This design was run with modified .lib files in place of the original ASAP7 PDK's. Gate delays, capacitances and power were changed (see the excerpt below), so these are not the results of the original ASAP7. The PDK's .lef, .gds and wire RC files are unchanged.

===== src/rtl/matmul_sequencer.sv =====
// matmul_sequencer: drives a single-MAC accumulator to compute C = A x B.
// Row-major, unsigned 32-bit operands, sums wrap modulo 2^32. Each product
// term costs RD, LAT, MAC, WAIT; each C element adds CLR, SETTLE and WRITE.
module matmul_sequencer #(
  parameter int DIM_W  = 8,
  parameter int ADDR_W = 16
) (
  input  logic              clk,
  input  logic              reset,
  input  logic              start,
  input  logic [DIM_W-1:0]  dim_m,
  input  logic [DIM_W-1:0]  dim_k,
  input  logic [DIM_W-1:0]  dim_n,
  output logic              busy,
  output logic              done,
  output logic              a_rd_en,
  output logic [ADDR_W-1:0] a_addr,
  input  logic [31:0]       a_rdata,
  output logic              b_rd_en,
  output logic [ADDR_W-1:0] b_addr,
  input  logic [31:0]       b_rdata,
  output logic              c_wr_en,
  output logic [ADDR_W-1:0] c_addr,
  output logic [31:0]       c_wdata,
  output logic [31:0]       mac_a,
  output logic [31:0]       mac_b,
  output logic              mac_add,
  output logic              mac_clear,
  input  logic [31:0]       mac_accum_out,
  input  logic              mac_done
);

  typedef enum logic [3:0] {
    S_IDLE, S_CLR, S_RD, S_LAT, S_MAC, S_WAIT, S_SETTLE, S_WRITE, S_DONE
  } state_e;

  // Wide enough that row*stride+col never overflows before truncation.
  localparam int FULL_W = 2 * DIM_W + ADDR_W + 1;

  state_e state_q, state_d;
  logic [DIM_W-1:0] m_q, m_d, kd_q, kd_d, n_q, n_d;
  logic [DIM_W-1:0] i_q, i_d, j_q, j_d, k_q, k_d;
  logic [31:0]      mac_a_q, mac_a_d, mac_b_q, mac_b_d;

  // Row-major linear address row*stride+col, truncated to the memory width.
  function automatic logic [ADDR_W-1:0] lin_addr(input logic [DIM_W-1:0] row,
                                                  input logic [DIM_W-1:0] stride,
                                                  input logic [DIM_W-1:0] col);
    logic [FULL_W-1:0] full;
    full = FULL_W'(row) * FULL_W'(stride) + FULL_W'(col);
    return full[ADDR_W-1:0];
  endfunction

  assign mac_a = mac_a_q;
  assign mac_b = mac_b_q;
  assign busy  = (state_q != S_IDLE);

  // State, latched dimensions, loop counters and MAC operand registers.
  always_ff @(posedge clk) begin
    if (reset) begin
      state_q <= S_IDLE;
      m_q     <= '0;
      kd_q    <= '0;
      n_q     <= '0;
      i_q     <= '0;
      j_q     <= '0;
      k_q     <= '0;
      mac_a_q <= '0;
      mac_b_q <= '0;
    end else begin
      state_q <= state_d;
      m_q     <= m_d;
      kd_q    <= kd_d;
      n_q     <= n_d;
      i_q     <= i_d;
      j_q     <= j_d;
      k_q     <= k_d;
      mac_a_q <= mac_a_d;
      mac_b_q <= mac_b_d;
    end
  end

  // Next-state, counter updates and per-state strobes/addresses.
  always_comb begin
    state_d   = state_q;
    m_d       = m_q;
    kd_d      = kd_q;
    n_d       = n_q;
    i_d       = i_q;
    j_d       = j_q;
    k_d       = k_q;
    mac_a_d   = mac_a_q;
    mac_b_d   = mac_b_q;
    done      = 1'b0;
    a_rd_en   = 1'b0;
    b_rd_en   = 1'b0;
    c_wr_en   = 1'b0;
    a_addr    = '0;
    b_addr    = '0;
    c_addr    = '0;
    c_wdata   = '0;
    mac_add   = 1'b0;
    mac_clear = 1'b0;
    case (state_q)
      S_IDLE: begin
        if (start) begin
          m_d  = dim_m;
          kd_d = dim_k;
          n_d  = dim_n;
          i_d  = '0;
          j_d  = '0;
          k_d  = '0;
          if (dim_m == '0 || dim_k == '0 || dim_n == '0) state_d = S_DONE;
          else                                             state_d = S_CLR;
        end
      end
      S_CLR: begin
        mac_clear = 1'b1;
        k_d       = '0;
        state_d   = S_RD;
      end
      S_RD: begin
        a_rd_en = 1'b1;
        b_rd_en = 1'b1;
        a_addr  = lin_addr(i_q, kd_q, k_q);
        b_addr  = lin_addr(k_q, n_q, j_q);
        state_d = S_LAT;
      end
      S_LAT: begin
        mac_a_d = a_rdata;
        mac_b_d = b_rdata;
        state_d = S_MAC;
      end
      S_MAC: begin
        mac_add = 1'b1;
        state_d = S_WAIT;
      end
      S_WAIT: begin
        if (mac_done) begin
          if (k_q == kd_q - DIM_W'(1)) begin
            state_d = S_SETTLE;
          end else begin
            k_d     = k_q + DIM_W'(1);
            state_d = S_RD;
          end
        end
      end
      // mac_accum_out lags the accumulator by a cycle; let it catch up.
      S_SETTLE: state_d = S_WRITE;
      S_WRITE: begin
        c_wr_en = 1'b1;
        c_addr  = lin_addr(i_q, n_q, j_q);
        c_wdata = mac_accum_out;
        if (j_q == n_q - DIM_W'(1)) begin
          j_d = '0;
          i_d = i_q + DIM_W'(1);
          if (i_q == m_q - DIM_W'(1)) state_d = S_DONE;
          else                        state_d = S_CLR;
        end else begin
          j_d     = j_q + DIM_W'(1);
          state_d = S_CLR;
        end
      end
      S_DONE: begin
        done    = 1'b1;
        state_d = S_IDLE;
      end
      default: state_d = S_IDLE;
    endcase
  end

endmodule


===== config.mk =====
export PLATFORM = asap7
export DESIGN_NAME = matmul_sequencer
export DESIGN_NICKNAME = d
export VERILOG_FILES = /design/src/rtl/matmul_sequencer.sv
export SDC_FILE = /design/constraint.sdc
export NUM_CORES = 1
export LEC_CHECK = 0
export BUFFER_PORTS_ARGS = -buffer_cell BUFx4_ASAP7_75t_R
export CORE_ASPECT_RATIO = 2
export CORE_MARGIN = 1
export CORE_UTILIZATION = 58
export CORNER = TC
export DETAILED_ROUTE_END_ITERATION = 8
export GPL_TIMING_DRIVEN = 0
export PLACE_DENSITY_LB_ADDON = 0.08
export SLEW_MARGIN = 5
export SYNTH_ARGS = -nofsm -noshare
export SYNTH_HDL_FRONTEND = slang
export SYNTH_SLANG_ARGS = --single-unit
export TC_NLDM_LIB_FILES = /design/modified/asap7sc7p5t_AO_RVT_TT_nldm_211120.lib /design/modified/asap7sc7p5t_INVBUF_RVT_TT_nldm_220122.lib /design/modified/asap7sc7p5t_OA_RVT_TT_nldm_211120.lib /design/modified/asap7sc7p5t_SIMPLE_RVT_TT_nldm_211120.lib /design/modified/asap7sc7p5t_SEQ_RVT_TT_nldm_220123.lib

===== constraint.sdc =====
# times in ps, capacitances in fF
create_clock -name clk -period 1410 [get_ports clk]
set_clock_uncertainty 5 [all_clocks]
set_input_delay 352.5 -clock clk [delete_from_list [all_inputs] [get_ports clk]]
set_output_delay 352.5 -clock clk [all_outputs]
set_load 10 [all_outputs]

===== asap7_excerpts/config.mk =====
# Excerpt of asap7/config.mk
# A value set with ?= is a default, which the design's own settings replace.
export DONT_USE_CELLS          = *x1p*_ASAP7* *xp*_ASAP7*
export DONT_USE_CELLS          += SDF* ICG*
export MIN_ROUTING_LAYER       ?= M2
export MIN_CLK_ROUTING_LAYER   ?= M4
export MAX_ROUTING_LAYER       ?= M7

===== asap7_excerpts/tech.lef =====
# Excerpt of asap7/lef/asap7_tech_1x_201209.lef
LAYER M2
  TYPE ROUTING ;
  DIRECTION HORIZONTAL ;
  WIDTH 0.018 ;
  PITCH 0.045 0.036 ;
END M2
LAYER M3
  TYPE ROUTING ;
  DIRECTION VERTICAL ;
  PITCH 0.036 ;
  WIDTH 0.018 ;
END M3
LAYER M4
  TYPE ROUTING ;
  DIRECTION HORIZONTAL ;
  PITCH 0.048 ;
  WIDTH 0.024 ;
END M4
LAYER M5
  TYPE ROUTING ;
  DIRECTION VERTICAL ;
  PITCH 0.048 ;
  WIDTH 0.024 ;
END M5
LAYER M6
  TYPE ROUTING ;
  DIRECTION HORIZONTAL ;
  PITCH 0.064 ;
  WIDTH 0.032 ;
END M6
LAYER M7
  TYPE ROUTING ;
  DIRECTION VERTICAL ;
  PITCH 0.064 ;
  WIDTH 0.032 ;
  TYPE ROUTING ;
  DIRECTION VERTICAL ;
END M7
# Excerpt of asap7/lef/asap7sc7p5t_28_R_1x_220121a.lef
SITE asap7sc7p5t
  CLASS CORE ;
  SIZE 0.054 BY 0.270 ;
END asap7sc7p5t

===== asap7_excerpts/setRC.tcl =====
# Excerpt of asap7/setRC.tcl
# Resistance in kohm and capacitance in fF, per um of wire. Final timing uses extracted values instead.
set_layer_rc -layer M2 -resistance 4.62311E-02 -capacitance 1.84542E-01
set_layer_rc -layer M3 -resistance 3.63251E-02 -capacitance 1.53955E-01
set_layer_rc -layer M4 -resistance 2.03083E-02 -capacitance 1.89434E-01
set_layer_rc -layer M5 -resistance 1.93005E-02 -capacitance 1.71593E-01
set_layer_rc -layer M6 -resistance 1.18619E-02 -capacitance 1.76146E-01
set_layer_rc -layer M7 -resistance 1.25311E-02 -capacitance 1.47030E-01
set_wire_rc -signal -resistance 3.23151E-02 -capacitance 1.73323E-01
set_wire_rc -clock -resistance 5.13971E-02 -capacitance 1.44549E-01

===== asap7_excerpts/modified/cells.lib =====
/* Modified .lib (not the original ASAP7 values) */
/* An excerpt, not the whole library; the values are the modified ones that the flow read. It holds,
   for a selection of cell families, the type with the most instances after synthesis of run 1. It
   also covers part of the worst setup path after synthesis of run 1. Delay tables are given for
   some arcs of that path, cut to the rows and columns near its slews and loads. Where several
   tables fit an arc's edges, the slowest sets its delay; tables that set no delay on this path are
   left out. The other tables are samples, cut to their first index points. Units and nominal
   conditions, the same in each file, are given once. Everything else is left out. */
/* /design/modified/asap7sc7p5t_AO_RVT_TT_nldm_211120.lib (modified) */
library (asap7sc7p5t_AO_RVT_TT_nldm_211120) {
  delay_model : table_lookup;
  capacitive_load_unit (1,ff);
  leakage_power_unit : "1pW";
  time_unit : "1ps";
  voltage_unit : "1V";
  input_threshold_pct_fall : 50;
  input_threshold_pct_rise : 50;
  nom_voltage : 0.7;
  output_threshold_pct_fall : 50;
  output_threshold_pct_rise : 50;
  slew_lower_threshold_pct_fall : 10;
  slew_lower_threshold_pct_rise : 10;
  slew_upper_threshold_pct_fall : 90;
  slew_upper_threshold_pct_rise : 90;
  lu_table_template (delay_template_7x7_x1) {
    variable_1 : input_net_transition;
    variable_2 : total_output_net_capacitance;
  }
  cell (AO21x1_ASAP7_75t_R) {
    area : 0.08748;
    leakage_power () {
      value : 63.0932;
    }
    pin (Y) {
      direction : output;
      function : "(A1 * A2) + (B)";
    }
    pin (A1) {
      direction : input;
      capacitance : 0.683911;
    }
    pin (A2) {
      direction : input;
      capacitance : 0.701125;
    }
    pin (B) {
      direction : input;
      capacitance : 0.702007;
    }
  }
  cell (AO22x1_ASAP7_75t_R) {
    area : 0.13122;
    pin (Y) {
      direction : output;
      function : "(A1 * A2) + (B1 * B2)";
      timing () {
        related_pin : "B1";
        timing_sense : positive_unate;
        timing_type : combinational;
        when : "(!A1 * A2 * B2)";
        cell_fall (delay_template_7x7_x1) {
          index_1 ("10, 20");
          index_2 ("0.72, 1.44, 2.88");
          values ( \
            "32.9267, 37.0958, 44.1311", \
            "37.1093, 41.282, 48.2663" \
          );
        }
      }
    }
    pin (A1) {
      direction : input;
      capacitance : 0.459142;
    }
    pin (A2) {
      direction : input;
      capacitance : 0.502548;
    }
    pin (B1) {
      direction : input;
      capacitance : 0.488226;
    }
    pin (B2) {
      direction : input;
      capacitance : 0.520834;
    }
  }
}
/* /design/modified/asap7sc7p5t_INVBUF_RVT_TT_nldm_220122.lib (modified) */
library (asap7sc7p5t_INVBUF_RVT_TT_nldm_211120) {
  lu_table_template (delay_template_7x7_x1) {
    variable_1 : input_net_transition;
    variable_2 : total_output_net_capacitance;
  }
  cell (BUFx2_ASAP7_75t_R) {
    area : 0.0729;
    leakage_power () {
      value : 80.4913;
    }
    pin (Y) {
      direction : output;
      function : "A";
      timing () {
        related_pin : "A";
        timing_sense : positive_unate;
        timing_type : combinational;
        cell_rise (delay_template_7x7_x1) {
          index_1 ("10, 20, 40, 80");
          index_2 ("5.76, 11.52");
          values ( \
            "37.7466, 53.0516", \
            "41.9417, 57.2431", \
            "49.3735, 64.7403", \
            "59.338, 74.7874" \
          );
        }
      }
    }
    pin (A) {
      direction : input;
      capacitance : 0.523593;
    }
  }
  cell (INVx1_ASAP7_75t_R) {
    area : 0.04374;
    leakage_power () {
      value : 45.5313;
    }
    pin (Y) {
      direction : output;
      function : "!A";
      timing () {
        related_pin : "A";
        timing_sense : negative_unate;
        timing_type : combinational;
        cell_rise (delay_template_7x7_x1) {
          index_1 ("10, 20, 40");
          index_2 ("0.72, 1.44, 2.88");
          values ( \
            "10.3522, 13.8229, 20.6024", \
            "13.7959, 18.1696, 25.1859", \
            "18.671, 24.6313, 33.601" \
          );
        }
      }
    }
    pin (A) {
      direction : input;
      capacitance : 0.750113;
    }
  }
}
/* /design/modified/asap7sc7p5t_OA_RVT_TT_nldm_211120.lib (modified) */
library (asap7sc7p5t_OA_RVT_TT_nldm_211120) {
  lu_table_template (delay_template_7x7_x1) {
    variable_1 : input_net_transition;
    variable_2 : total_output_net_capacitance;
  }
  cell (OA211x2_ASAP7_75t_R) {
    area : 0.11664;
    leakage_power () {
      value : 131.51;
    }
    pin (Y) {
      direction : output;
      function : "(A1 * B * C) + (A2 * B * C)";
      timing () {
        related_pin : "B";
        timing_sense : positive_unate;
        timing_type : combinational;
        when : "(A1 * A2 * C)";
        cell_fall (delay_template_7x7_x1) {
          index_1 ("5, 10, 20");
          index_2 ("1.44, 2.88");
          values ( \
            "31.9319, 35.5802", \
            "33.5202, 37.1991", \
            "36.5236, 40.1847" \
          );
        }
      }
    }
    pin (A1) {
      direction : input;
      capacitance : 0.444164;
    }
    pin (A2) {
      direction : input;
      capacitance : 0.470386;
    }
    pin (B) {
      direction : input;
      capacitance : 0.358369;
    }
    pin (C) {
      direction : input;
      capacitance : 0.368053;
    }
  }
}
/* /design/modified/asap7sc7p5t_SIMPLE_RVT_TT_nldm_211120.lib (modified) */
library (asap7sc7p5t_SIMPLE_RVT_TT_nldm_211120) {
  lu_table_template (delay_template_7x7_x1) {
    variable_1 : input_net_transition;
    variable_2 : total_output_net_capacitance;
  }
  power_lut_template (power_template_7x7_x1) {
    variable_1 : input_transition_time;
    variable_2 : total_output_net_capacitance;
  }
  cell (AND2x2_ASAP7_75t_R) {
    area : 0.08748;
    leakage_power () {
      value : 76.3909;
    }
    pin (Y) {
      direction : output;
      function : "(A * B)";
      timing () {
        related_pin : "B";
        timing_sense : positive_unate;
        timing_type : combinational;
        cell_rise (delay_template_7x7_x1) {
          index_1 ("10, 20, 40");
          index_2 ("5.76, 11.52");
          values ( \
            "39.5749, 54.6355", \
            "43.4662, 58.5087", \
            "50.1932, 65.1818" \
          );
        }
      }
    }
    pin (A) {
      direction : input;
      capacitance : 0.589658;
    }
    pin (B) {
      direction : input;
      capacitance : 0.642113;
    }
  }
  cell (FAx1_ASAP7_75t_R) {
    area : 0.20412;
    leakage_power () {
      value : 97.6069;
    }
    pin (CON) {
      direction : output;
      function : "(!A * !B) + (!A * !CI) + (!B * !CI)";
      internal_power () {
        related_pin : "CI";
        when : "(!A * B)";
        rise_power (power_template_7x7_x1) {
          index_1 ("5, 10");
          index_2 ("0.72, 1.44");
          values ( \
            "0.231725, 0.232625", \
            "0.230086, 0.230878" \
          );
        }
      }
    }
    pin (SN) {
      direction : output;
      function : "(A * B * !CI) + (A * !B * CI) + (!A * B * CI) + (!A * !B * !CI)";
      timing () {
        related_pin : "CON";
        timing_sense : negative_unate;
        timing_type : combinational_rise;
        when : "(!A * !B * CI)";
        cell_rise (delay_template_7x7_x1) {
          index_1 ("20, 40, 80");
          index_2 ("1.44, 2.88");
          values ( \
            "18.5874, 26.1771", \
            "24.2982, 32.4626", \
            "32.4911, 43.3996" \
          );
        }
      }
    }
    pin (A) {
      direction : input;
      capacitance : 2.30197;
    }
    pin (B) {
      direction : input;
      capacitance : 2.51585;
    }
    pin (CI) {
      direction : input;
      capacitance : 1.88302;
    }
  }
  cell (NAND2x1_ASAP7_75t_R) {
    area : 0.08748;
    leakage_power () {
      value : 73.9008;
    }
    pin (Y) {
      direction : output;
      function : "(!A) + (!B)";
      timing () {
        related_pin : "A";
        timing_sense : negative_unate;
        timing_type : combinational;
        cell_rise (delay_template_7x7_x1) {
          index_1 ("5, 10, 20");
          index_2 ("0.72, 1.44, 2.88");
          values ( \
            "8.50922, 10.9399, 15.6807", \
            "9.91585, 12.4263, 17.1513", \
            "12.9156, 15.3787, 20.1622" \
          );
        }
      }
    }
    pin (A) {
      direction : input;
      capacitance : 1.13871;
    }
    pin (B) {
      direction : input;
      capacitance : 1.13888;
    }
  }
  cell (NOR2x1_ASAP7_75t_R) {
    area : 0.08748;
    leakage_power () {
      value : 43.4933;
    }
    pin (Y) {
      direction : output;
      function : "(!A * !B)";
      timing () {
        related_pin : "A";
        timing_sense : negative_unate;
        timing_type : combinational;
        cell_fall (delay_template_7x7_x1) {
          index_1 ("40, 80, 160");
          index_2 ("1.44, 2.88, 5.76");
          values ( \
            "22.6496, 28.907, 38.9181", \
            "30.2908, 38.9324, 52.358", \
            "41.044, 52.8023, 71.1795" \
          );
        }
      }
    }
    pin (A) {
      direction : input;
      capacitance : 0.901224;
    }
    pin (B) {
      direction : input;
      capacitance : 0.915462;
    }
  }
  cell (OR2x2_ASAP7_75t_R) {
    area : 0.08748;
    leakage_power () {
      value : 96.119;
    }
    pin (Y) {
      direction : output;
      function : "(A) + (B)";
    }
    pin (A) {
      direction : input;
      capacitance : 0.526986;
    }
    pin (B) {
      direction : input;
      capacitance : 0.541595;
    }
  }
  cell (OR3x1_ASAP7_75t_R) {
    area : 0.08748;
    pin (Y) {
      direction : output;
      function : "(A) + (B) + (C)";
      timing () {
        related_pin : "B";
        timing_sense : positive_unate;
        timing_type : combinational;
        cell_fall (delay_template_7x7_x1) {
          index_1 ("20, 40");
          index_2 ("0.72, 1.44");
          values ( \
            "36.8497, 41.1183", \
            "42.1812, 46.5019" \
          );
        }
      }
    }
    pin (A) {
      direction : input;
      capacitance : 0.615169;
    }
    pin (B) {
      direction : input;
      capacitance : 0.575184;
    }
    pin (C) {
      direction : input;
      capacitance : 0.575482;
    }
  }
  cell (XNOR2x2_ASAP7_75t_R) {
    area : 0.16038;
    leakage_power () {
      value : 130.095;
    }
    pin (Y) {
      direction : output;
      function : "(A * B) + (!A * !B)";
      timing () {
        related_pin : "B";
        timing_sense : negative_unate;
        timing_type : combinational;
        when : "!A";
        cell_fall (delay_template_7x7_x1) {
          index_1 ("40, 80, 160");
          index_2 ("2.88, 5.76");
          values ( \
            "55.8782, 63.1176", \
            "62.7139, 69.931", \
            "72.3805, 79.6223" \
          );
        }
      }
      internal_power () {
        related_pin : "B";
        when : "!A";
        rise_power (power_template_7x7_x1) {
          index_1 ("5, 10, 20");
          index_2 ("1.44, 2.88");
          values ( \
            "0.656186, 0.666689", \
            "0.650881, 0.660948", \
            "0.643069, 0.653136" \
          );
        }
      }
    }
    pin (A) {
      direction : input;
      capacitance : 0.807304;
    }
    pin (B) {
      direction : input;
      capacitance : 0.780489;
    }
  }
}
/* /design/modified/asap7sc7p5t_SEQ_RVT_TT_nldm_220123.lib (modified) */
library (asap7sc7p5t_SEQ_RVT_TT_nldm_220123) {
  lu_table_template (delay_template_7x7) {
    variable_1 : input_net_transition;
    variable_2 : total_output_net_capacitance;
  }
  power_lut_template (passive_power_template_7x1) {
    variable_1 : input_transition_time;
  }
  cell (DFFHQNx1_ASAP7_75t_R) {
    area : 0.2916;
    leakage_power () {
      value : 174.6;
    }
    pin (QN) {
      direction : output;
      function : "IQN";
      timing () {
        related_pin : "CLK";
        timing_sense : non_unate;
        timing_type : rising_edge;
        cell_rise (delay_template_7x7) {
          index_1 ("5, 10");
          index_2 ("0.72, 1.44, 2.88");
          values ( \
            "34.2265, 37.7837, 43.5773", \
            "35.4862, 39.0475, 44.8423" \
          );
        }
      }
    }
    pin (CLK) {
      direction : input;
      capacitance : 0.493725;
      internal_power () {
        when : "(!D * !QN)";
        fall_power (passive_power_template_7x1) {
          index_1 ("5, 10, 20");
          values ( \
            "0.516453, 0.513365, 0.508055" \
          );
        }
      }
    }
    pin (D) {
      direction : input;
      capacitance : 0.581175;
    }
    ff (IQN,IQNN) {
      clocked_on : "CLK";
      next_state : "!D";
    }
  }
}

# results with the modified .lib
**The excerpt's cells in the synthesized netlist of run 1**

Cells by type:

| cell | count | area (um^2) |
|---|---|---|
| INVx1 | 244 | 10.673 |
| BUFx2 | 199 | 14.507 |
| NOR2x1 | 158 | 13.822 |
| FAx1 | 123 | 25.107 |
| DFFHQNx1 | 116 | 33.826 |
| XNOR2x2 | 112 | 17.963 |
| NAND2x1 | 111 | 9.710 |
| AND2x2 | 101 | 8.835 |
| OA211x2 | 97 | 11.314 |
| OR2x2 | 91 | 7.961 |
| AO21x1 | 55 | 4.811 |
| OR3x1 | 47 | 4.112 |
| AO22x1 | 2 | 0.262 |
| types not in the excerpt (30) | 272 | 34.234 |
| total | 1,728 | 197.136 |

**Slew, load and delay along the worst setup path after synthesis of run 1**

Ideal clock, no wire load.

- Path type: register to output
- Launch clock arrival: 0.0 ps

Arcs:

| cell | pins | edges | slew at the input (ps) | load capacitance (fF) | arc delay (ps) |
|---|---|---|---|---|---|
| DFFHQNx1 | CLK->QN | rise->rise | 0.0 | 0.52 | 32.0 |
| BUFx2 | A->Y | rise->rise | 11.7 | 6.37 | 40.1 |
| BUFx2 | A->Y | rise->rise | 41.9 | 7.85 | 55.4 |
| BUFx2 | A->Y | rise->rise | 51.0 | 7.47 | 56.7 |
| NOR2x1 | A->Y | rise->fall | 49.2 | 1.88 | 26.5 |
| FAx1 | CI->SN | fall->fall | 27.6 | 0.75 | 39.1 |
| INVx1 | A->Y | fall->rise | 25.9 | 2.30 | 24.6 |
| FAx1 | A->SN | rise->rise | 31.0 | 0.75 | 36.9 |
| INVx1 | A->Y | rise->fall | 34.2 | 2.52 | 25.2 |
| FAx1 | B->CON | fall->rise | 28.9 | 2.96 | 40.9 |
| FAx1 | CON->SN | rise->fall | 63.3 | 0.75 | 19.4 |
| INVx1 | A->Y | fall->rise | 25.6 | 2.51 | 25.6 |
| FAx1 | B->CON | rise->fall | 32.9 | 3.47 | 36.3 |
| FAx1 | CON->SN | fall->rise | 50.9 | 2.66 | 34.1 |
| XNOR2x2 | B->Y | rise->fall | 75.3 | 3.23 | 62.8 |
| OR3x1 | B->Y | fall->fall | 22.7 | 0.48 | 36.2 |
| AO22x1 | B1->Y | fall->fall | 12.7 | 0.35 | 31.9 |
| OA211x2 | B->Y | fall->fall | 11.3 | 1.73 | 34.7 |
| OR5x1 | E->Y | fall->fall | 15.1 | 0.35 | 53.8 |
| OA211x2 | B->Y | fall->fall | 16.7 | 2.01 | 37.0 |
| XOR2x2 | B->Y | fall->rise | 16.0 | 0.64 | 41.8 |
| AND2x2 | B->Y | rise->rise | 11.4 | 10.00 | 51.2 |

- Arrival time: 842.0 ps
- Data required time: 1,052.5 ps
- Slack: 210.5 ps

# results with the modified .lib
==> results of run 1 <==
-- worst max-delay path, cell delays in order, from the launching register on --
cell and delay, ps:
DFFHQNx1 36, BUFx2 48, BUFx2 89, NOR2x1 44
XNOR2x2 45, XNOR2x2 47, FAx1 42, INVx1 27
FAx1 42, INVx1 26, FAx1 96, XOR2x2 68
NAND2x1 11, OR3x1 34, OA33x2 42, AO21x1 44
AO21x1 45, AO21x1 32, AND3x1 23, BUFx4 49
-- state kept, by name, summed over array words and instances (netlist names) --
signal,cells
mac_a,32
n_q,8
k_q,8
kd_q,8
mac_b,32
j_q,8
state_q,4
m_q,8
i_q,8
-- metrics by stage --
| step | hold slack, ps | setup WS, ps | cell area [um^2] | instances |
|---|---|---|---|---|
| detailed placement | 59.4 | 124 | 231 | 2193 |
| floorplan | 55.2 | 211 | 197 | 1728 |
| global placement | 58.7 | 126 | 231 | 2193 |
| CTS | 58.9 | 11.8 | 238 | 2225 |
| finish | 58.6 | 46.5 | 238 | 2225 |
| global route | 62.1 | 5.00 | 238 | 2225 |
-- worst paths after layout --
| kind | start | end | slack [ps] | cells after the start |
|---|---|---|---|---|
| worst min register to register | state_q[3] | state_q[1] | 59 | 1 |
| worst max register to register | state_q[3] | i_q[7] | 950 | 9 |
| worst max-delay path | i_q[6] | a_addr[12] | 46 | 19 |
| worst min-delay path | state_q[3] | state_q[1] | 59 | 1 |
-- synthesized netlist by cell type (32+ instances only) --
master | count | area [um^2]
BUFx2 | 199 | 14.5
OR3x1 | 47 | 4.11
OR2x2 | 91 | 7.96
NOR2x1 | 158 | 13.8
AND2x2 | 101 | 8.84
AO21x1 | 55 | 4.81
XOR2x2 | 41 | 6.58
NAND2x1 | 111 | 9.71
AND3x1 | 32 | 2.80
OA211x2 | 97 | 11.3
INVx1 | 244 | 10.7
XNOR2x2 | 112 | 18.0
FAx1 | 123 | 25.1
DFFHQNx1 | 116 | 33.8
-- logic make-up (layout without fill, tap and decap cells) --
family	after synthesis	in the layout	share of synthesized area, %
buffers and inverters	449	754	13.1
adders and majority gates	154	154	14.8
and+or+nand+nor	601	601	27.4
DFF	116	116	17.2
xor gates and xnor gates	154	154	12.5
AOI/OAI and AO/OA	254	254	15.0
-- power by group through the flow --
stage	registers [uW]	clock network, uW	logic [uW]
floorplan	112	0	121
CTS	110	168	154
global route	110	171	159
finish	110	167	154
detailed placement	113	0	154
global placement	113	0	153
-- timing repair --
| item | CTS | global route |
|---|---|---|
| resized for setup | 0 | 0 |
| setup endpoints to repair | 0 | 7 |
| setup buffers | 0 | 2 |
-- final cells by class --
class	count	area (um^2)	share of cell area [%]
buffer	202	15.0	6.30
inverter	245	10.7	4.52
clock buffer	22	6.44	2.71
sequential	116	33.8	14.2
tap	192	5.60	2.35
clock inverter	10	0.758	0.319
multi-input combinational	1163	137	57.8
timing repair buffer	275	28.0	11.8
-- metal layers --
| metal | routed length (um) | share of wire [%] | vias up |
|---|---|---|---|
| M7 | 0 | 0 | - |
| M1 | - | - | 5726 |
| M2 | 1510 | 33 | 8113 |
| M3 | 2440 | 54 | 870 |
| M6 | 0 | 0 | 0 |
| M4 | 374 | 8.3 | 187 |
| M5 | 193 | 4.3 | 0 |
==> impl_metrics.json, run 1 <==
{
  "status": "completed",
  "place.gp.congestion": 0.586,
  "grt_pass1_wl_um": 7070,
  "fin_tns_setup_ps": 0,
  "p_seq_share_pct": 25.4,
  "syn_to_final_growth_pct": 20.6,
  "dr_total_vias": 14900,
  "layout_commonest_cell": "BUFx4",
  "final_antenna_net_count": 0,
  "criticalPathCategory": "flop to output pin",
  "drt-pass1-iter-count": 4,
  "fin_nets": 2267,
  "worstPathArrival_ps": 1006,
  "diodes": 0,
  "fin_util_pct": 70.8,
  "grt_use_total_pct": 13.0,
  "hp-class": "flop to flop",
  "pwr-share-clk_pct": 38.7,
  "die_w_um": 15.0,
  "drive_gt1_share_pct": 50.8,
  "switching_share_pct": 32.3,
  "rows": 96,
  "period_share_pct": 96.7,
  "grt.overflow.total": 0,
  "worstSetupStartpointType": "flop",
  "final_cell_mix": "273 x BUFx4, 244 x INVx1, 199 x BUFx2",
  "io_pins": 275,
  "syn_area_um2": 197,
  "worst_pin_slew_ps": 145,
  "drtIter0Drc": 341,
  "syn-mean-instance-area_um2": 0.114,
  "port_buffers": 273,
  "syn_nets": 1975,
  "ys_types": 43,
  "peakVddDrop_mv": 1.13,
  "p_per_area_nw_per_um2": 1810,
  "rsz0062_at_grt": "false",
  "synth-seq-cells": 116,
  "ys_seq_area_share_pct": 17.2,
  "m2_usage_pct": 27.1,
  "syn_inst": 1728,
  "grt_pass1_vias": 14200,
  "m4_usage_pct": 2.74,
  "busiest_layer": "M3",
  "drc": 0,
  "n_fill_cell": 1956,
  "core_um2": 336,
  "start_util_pct": 58.7,
  "dp_hpwl_um": 3770,
  "cts_buffer_depth": 2,
  "comb_power_share_pct": 35.9,
  "yosys_warnings": 1,
  "fin_crit_ps": 1364,
  "clk_pin_slew_ps": 17,
  "cts.sinks": 116,
  "ctsHoldBuffers": 0,
  "setup_viol": 0,
  "cts_made_buffers": 17,
  "drv_cap": 0,
  "cts_htree_levels": 4,
  "relSlewSlack_pct": 54.6,
  "wl_per_cell_um": 2.03,
  "async_flop_share_pct": 0,
  "end_kind": "output pin",
  "clock_latency_ps": 107,
  "slew_violations": 0,
  "leakagePower_uw": 0.168,
  "use_m3_pct": 29.3,
  "fp.dieH_um": 28.1,
  "timing.fmax_ghz": 0.733,
  "crit_path_max_fanout": 19,
  "cts_tree": "done",
  "drt-vias-per-instance": 6.69,
  "dieArea_um2": 422,
  "cp_data_required_time_ps": 1053,
  "ys.flop_type": "DFFHQNx1",
  "wl_um": 4520,
  "p_total_uw": 431,
  "hold_viol_final": 0,
  "p_int_uw": 291,
  "power.switching_uw": 139,
  "grt_max_degree": 17,
  "cts-root-buf": "BUFx8"
}
No activity file was read; power rests on OpenSTA's default activity.
==> run 2, diff against run 1 <==
--- a/config.mk
+++ b/config.mk
@@ -13,6 +13,7 @@
 export DETAILED_ROUTE_END_ITERATION = 8
 export GPL_TIMING_DRIVEN = 0
 export PLACE_DENSITY_LB_ADDON = 0.08
+export RECOVER_POWER = 25
 export SLEW_MARGIN = 5
 export SYNTH_ARGS = -nofsm -noshare
 export SYNTH_HDL_FRONTEND = slang
# results with the modified .lib
==> run 2 against run 1 <==
Net effect: via count hardly changed; non-clock buffer count stayed put; sequential share of layout area hardly changed; global-route usage stayed put; fmax stayed put; utilization hardly changed; combinational power hardly changed; total power hardly changed; clock power hardly changed; setup slack hardly changed; clock-buffer cell count stayed put; critical endpoint unchanged; largest cell class unchanged.
==> impl_metrics.json, run 2 (same netlist as run 1, synthesis figures left out) <==
{
  "status": "completed",
  "drv_cap": 0,
  "grt_pass1_vias": 14200,
  "routed-wl-m4_um": 376,
  "grt_max_degree": 17,
  "instances_no_fill": 2225,
  "hold_viol_final": 0,
  "clock_latency_ps": 107,
  "syn_to_final_growth_pct": 20.6,
  "placed_area_um2": 231,
  "r2r_setup_slack_ps": 931,
  "pwr-share-clk_pct": 38.7,
  "worstReg2RegStart": "state_q[3]",
  "setup_viol": 0,
  "cts-root-buf": "BUFx8",
  "grt_use_total_pct": 13.0,
  "dieArea_um2": 422,
  "power.switching_uw": 139,
  "reg2reg_to": "i_q[7]",
  "min_from": "state_q[3]",
  "hold_path_depth": 1,
  "cts_htree_levels": 4,
  "period_share_pct": 96.7,
  "cts_made_buffers": 17,
  "worst_pin_slew_ps": 145,
  "cp_data_required_time_ps": 1053,
  "final_antenna_net_count": 0,
  "fin_crit_ps": 1364,
  "routed-wl-m3_um": 2440,
  "place.gp.congestion": 0.586,
  "cts_buffer_depth": 2,
  "wl_um": 4520,
  "comb_power_share_pct": 35.8,
  "n_fill_cell": 1957,
  "rsz0062_at_grt": "false",
  "port_buffers": 273,
  "stdcell_area_um2": 238,
  "slew_violations": 0,
  "core_um2": 336,
  "peakVddDrop_mv": 1.13,
  "criticalPathCategory": "flop to output pin",
  "fin_tns_setup_ps": 0,
  "drt-vias-per-instance": 6.70,
  "hold_path_end": "state_q[1]",
  "p_int_uw": 291,
  "clk_pin_slew_ps": 17,
  "cts.sinks": 116,
  "end_kind": "output pin",
  "crit_path_max_fanout": 19,
  "worstSetupStartpointType": "flop",
  "drc": 0,
  "rows": 96,
  "layout_commonest_cell": "BUFx4",
  "worstPathArrival_ps": 1006,
  "fp.dieH_um": 28.1,
  "hp-class": "flop to flop",
  "drt-pass1-iter-count": 4,
  "p_seq_share_pct": 25.4,
  "switching_share_pct": 32.3,
  "grt_pass1_wl_um": 7070,
  "final_cell_mix": "273 x BUFx4, 244 x INVx1, 200 x BUFx2",
  "relSlewSlack_pct": 54.6,
  "cts_tree": "done",
  "rr_worst_depth": 9,
  "die_w_um": 15.0,
  "drive_gt1_share_pct": 50.8,
  "timing.fmax_ghz": 0.733,
  "io_pins": 275,
  "leakagePower_uw": 0.168,
  "dp_hpwl_um": 3770,
  "diodes": 0,
  "grt.overflow.total": 0,
  "dr_total_vias": 14900,
  "dpl.cell_count": 2193,
  "cts_resized": 0,
  "fin_nets": 2267,
  "drtIter0Drc": 341,
  "m2_length_um": 1510,
  "p_per_area_nw_per_um2": 1810,
  "wl_per_cell_um": 2.03,
  "start_util_pct": 58.7
}
run 2: cell count changes in the layout (fill, tap and decap cells not counted):
cell    previous run  this run
BUFx6f             3         2
BUFx2            199       200
run 2: metal layers:
metal / vias up / part of all wire [%] / track usage (%)
M3: 876 / 54 / 29.3
M6: 0 / 0 / 0
M2: 8108 / 33 / 27.1
M5: 0 / 4.3 / 3.54
M7: - / 0 / 0
M4: 187 / 8.3 / 2.74
M1: 5726 / - / -
run 2: area by class of cell:
type                       count  area (um^2)  share of cell area (%)
multi-input combinational   1163          137                    57.8
timing repair buffer         275         28.0                    11.8
clock buffer                  22         6.44                    2.71
inverter                     245         10.7                    4.52
sequential                   116         33.8                    14.2
tap                          192         5.60                    2.35
clock inverter                10        0.758                   0.319
buffer                       202         14.9                    6.27
run 2: worst max-delay path, stage by stage, from the launching register on:
cell and delay (ps):
DFFHQNx1 36, BUFx2 48, BUFx2 89, NOR2x1 44, XNOR2x2 45, XNOR2x2 47
FAx1 42, INVx1 27, FAx1 42, INVx1 26, FAx1 96, XOR2x2 68
NAND2x1 11, OR3x1 34, OA33x2 42, AO21x1 44, AO21x1 45, AO21x1 32
AND3x1 23, BUFx4 49
run 2: worst max-delay path by stage:
stage / to / start / slack (ps)
2_1_floorplan: a_addr[13] / i_q[6] / 211
3_3_place_gp: a_addr[13] / i_q[7] / 126
3_5_place_dp: a_addr[13] / i_q[7] / 124
4_1_cts: a_addr[13] / i_q[7] / 12
5_1_grt: a_addr[13] / i_q[6] / 5
6_report: a_addr[12] / i_q[6] / 46
run 2: timing repair:
item | 4_1_cts | 5_1_grt
setup endpoints to repair | 0 | 7
hold buffers | 0 | 0
setup buffers | 0 | 2
run 2: power groups by stage:
stage | logic, uW | registers [uW] | clock network, uW
3_5_place_dp | 154 | 113 | 0
2_1_floorplan | 121 | 112 | 0
4_1_cts | 154 | 110 | 168
6_report | 154 | 110 | 167
5_1_grt | 159 | 110 | 171
3_3_place_gp | 153 | 113 | 0
run 2: through the flow:
step | total power (uW) | util [%] | hold slack [ps] | setup WS, ps
final | 431 | 70.8 | 58.6 | 46.5
after global routing | 441 | 70.8 | 62.1 | 5.00
after CTS | 432 | 70.8 | 58.9 | 11.8
after detailed placement | 266 | 68.6 | 59.4 | 124
after global placement | 266 | 68.6 | 58.7 | 126
after floorplan | 232 | - | 55.2 | 211
==> run 3, diff against run 2 <==
--- a/config.mk
+++ b/config.mk
@@ -12,6 +12,7 @@
 export CORNER = TC
 export DETAILED_ROUTE_END_ITERATION = 8
 export GPL_TIMING_DRIVEN = 0
+export MAX_ROUTING_LAYER = M5
 export PLACE_DENSITY_LB_ADDON = 0.08
 export RECOVER_POWER = 25
 export SLEW_MARGIN = 5
# results with the modified .lib
==> run 3 against run 2 <==
Net effect: cell area is the same; critical endpoint unchanged; clock power about the same; flip-flop and latch count stayed put; highest routed layer unchanged; cell count did not move; total power is 0.11% higher; worst hold slack better by 0.23 ps; setup slack got worse by 4.2 ps; sequential share of layout area unchanged; combinational power about the same; non-clock buffer count is the same.
==> impl_metrics.json, run 3 (same netlist as run 1, synthesis figures left out) <==
{
  "dp_hpwl_um": 3770,
  "reg2reg_to": "i_q[7]",
  "rows": 96,
  "status": "completed",
  "clock_latency_ps": 110,
  "grt_max_degree": 17,
  "wl_um": 4530,
  "relSlewSlack_pct": 55.4,
  "cp.depth": 19,
  "fp.dieH_um": 28.1,
  "p_total_uw": 431,
  "wl_per_cell_um": 2.04,
  "cts_tree": "done",
  "stdcell_area_um2": 238,
  "dieArea_um2": 422,
  "cts-root-buf": "BUFx8",
  "grt_pass1_vias": 14200,
  "grt_use_total_pct": 17.0,
  "drt-vias-per-instance": 6.69,
  "drt-pass1-iter-count": 4,
  "rsz0062_at_grt": "false",
  "drv_cap": 0,
  "drtIter0Drc": 369,
  "io_pins": 275,
  "grt.overflow.total": 0,
  "dr_total_vias": 14900,
  "final_antenna_net_count": 0,
  "clk_pin_slew_ps": 17,
  "cts_htree_levels": 4,
  "routed-wl-m4_um": 348,
  "syn_to_final_growth_pct": 20.6,
  "cts_resized": 0,
  "core_um2": 336,
  "port_buffers": 273,
  "routed-wl-m3_um": 2430,
  "r2r_setup_slack_ps": 930,
  "m2_length_um": 1540,
  "setup_ws_ps": 42.3,
  "worstPathArrival_ps": 1010,
  "place.gp.congestion": 0.638,
  "crit_family": "buffers and inverters",
  "p_per_area_nw_per_um2": 1810,
  "leakagePower_uw": 0.168,
  "worst_pin_slew_ps": 143,
  "final_cell_mix": "273 x BUFx4, 244 x INVx1, 200 x BUFx2",
  "cp_data_required_time_ps": 1053,
  "hold_viol_final": 0,
  "slew_violations": 0,
  "timing.fmax_ghz": 0.731,
  "worstSetupStartpoint": "i_q[6]",
  "place_ws_ps": 124,
  "slowest_delay_ps": 97,
  "period_share_pct": 97.0,
  "end_kind": "output pin",
  "critPathBufInv": 5,
  "fin_tns_setup_ps": 0,
  "rr_worst_depth": 9,
  "criticalPathCategory": "flop to output pin",
  "n_fill_cell": 1957,
  "placed_area_um2": 231,
  "grt_pass1_wl_um": 7070,
  "path_cells": "BUFx2, BUFx2, NOR2x1, XNOR2x2, XNOR2x2, FAx1, INVx1, FAx1, INVx1, FAx1, XOR2x2, NAND2x1, OR3x1, OA33x2, AO21x1, AO21x1, AO21x1, AND3x1, BUFx4",
  "cts.sinks": 116,
  "layout_commonest_cell": "BUFx4",
  "worstSetupStartpointType": "flop",
  "setup_viol": 0,
  "hp-class": "flop to flop",
  "worstReg2RegStart": "state_q[3]",
  "whs_ps": 58.9,
  "die_w_um": 15.0,
  "drc": 0,
  "crit_end": "a_addr[12]",
  "diodes": 0,
  "peakVddDrop_mv": 1.13,
  "cts_buffer_depth": 2,
  "slowest_stage": "FAx1",
  "cts_made_buffers": 17,
  "drive_gt1_share_pct": 50.8,
  "fin_crit_ps": 1368,
  "crit_path_max_fanout": 19,
  "start_util_pct": 58.7,
  "fin_nets": 2267
}
==> run 3: final cells by class <==
type,instances,area [um^2],share of cell area (%)
plain buffers,202,14.9,6.27
clock inverters,10,0.758,0.319
well taps,192,5.60,2.35
inverters,245,10.7,4.52
repair buffers,275,28.0,11.8
multi-input cells,1163,137,57.8
flip-flops and latches,116,33.8,14.2
clock buffers,22,6.44,2.71
==> run 3: repair_timing <==
item                       in CTS  in global routing
hold buffers                    0                  0
setup buffers                   0                  2
hold endpoints to repair        0                  0
setup endpoints to repair       0                  7
==> run 3: through the flow <==
step,util [%],instances
floorplan,-,1728
global placement,68.6,2193
detailed placement,68.6,2193
CTS,70.8,2225
global route,70.8,2225
finish,70.8,2225
==> run 3: report_power, final <==
part	leakage, uW	internal [uW]	switching [uW]
logic	0.142	74.8	79.6
clock network	0.00670	115	51.9
registers	0.0195	102	8.04
total	0.168	291	140
==> run 3: per-layer routing <==
metal  vias to the layer above  GRT usage, %  part of all wire, %
M7                           -             -                    0
M6                           0             -                    0
M5                           0          3.78                  4.5
M4                         180          2.39                  7.7
M3                         844          29.1                   54
M2                        8126          27.5                   34
M1                        5729             -                    -
==> run 3: worst min-delay path by stage <==
stage          startpoint          to  cells after the start  slack (ps)
3_5_place_dp   state_q[3]  state_q[1]                      1          59
3_3_place_gp   state_q[3]  state_q[1]                      1          59
2_1_floorplan  state_q[3]  state_q[1]                      1          55
4_1_cts        state_q[3]  state_q[1]                      1          59
6_report       state_q[3]  state_q[1]                      1          59
5_1_grt        state_q[3]  state_q[1]                      1          62
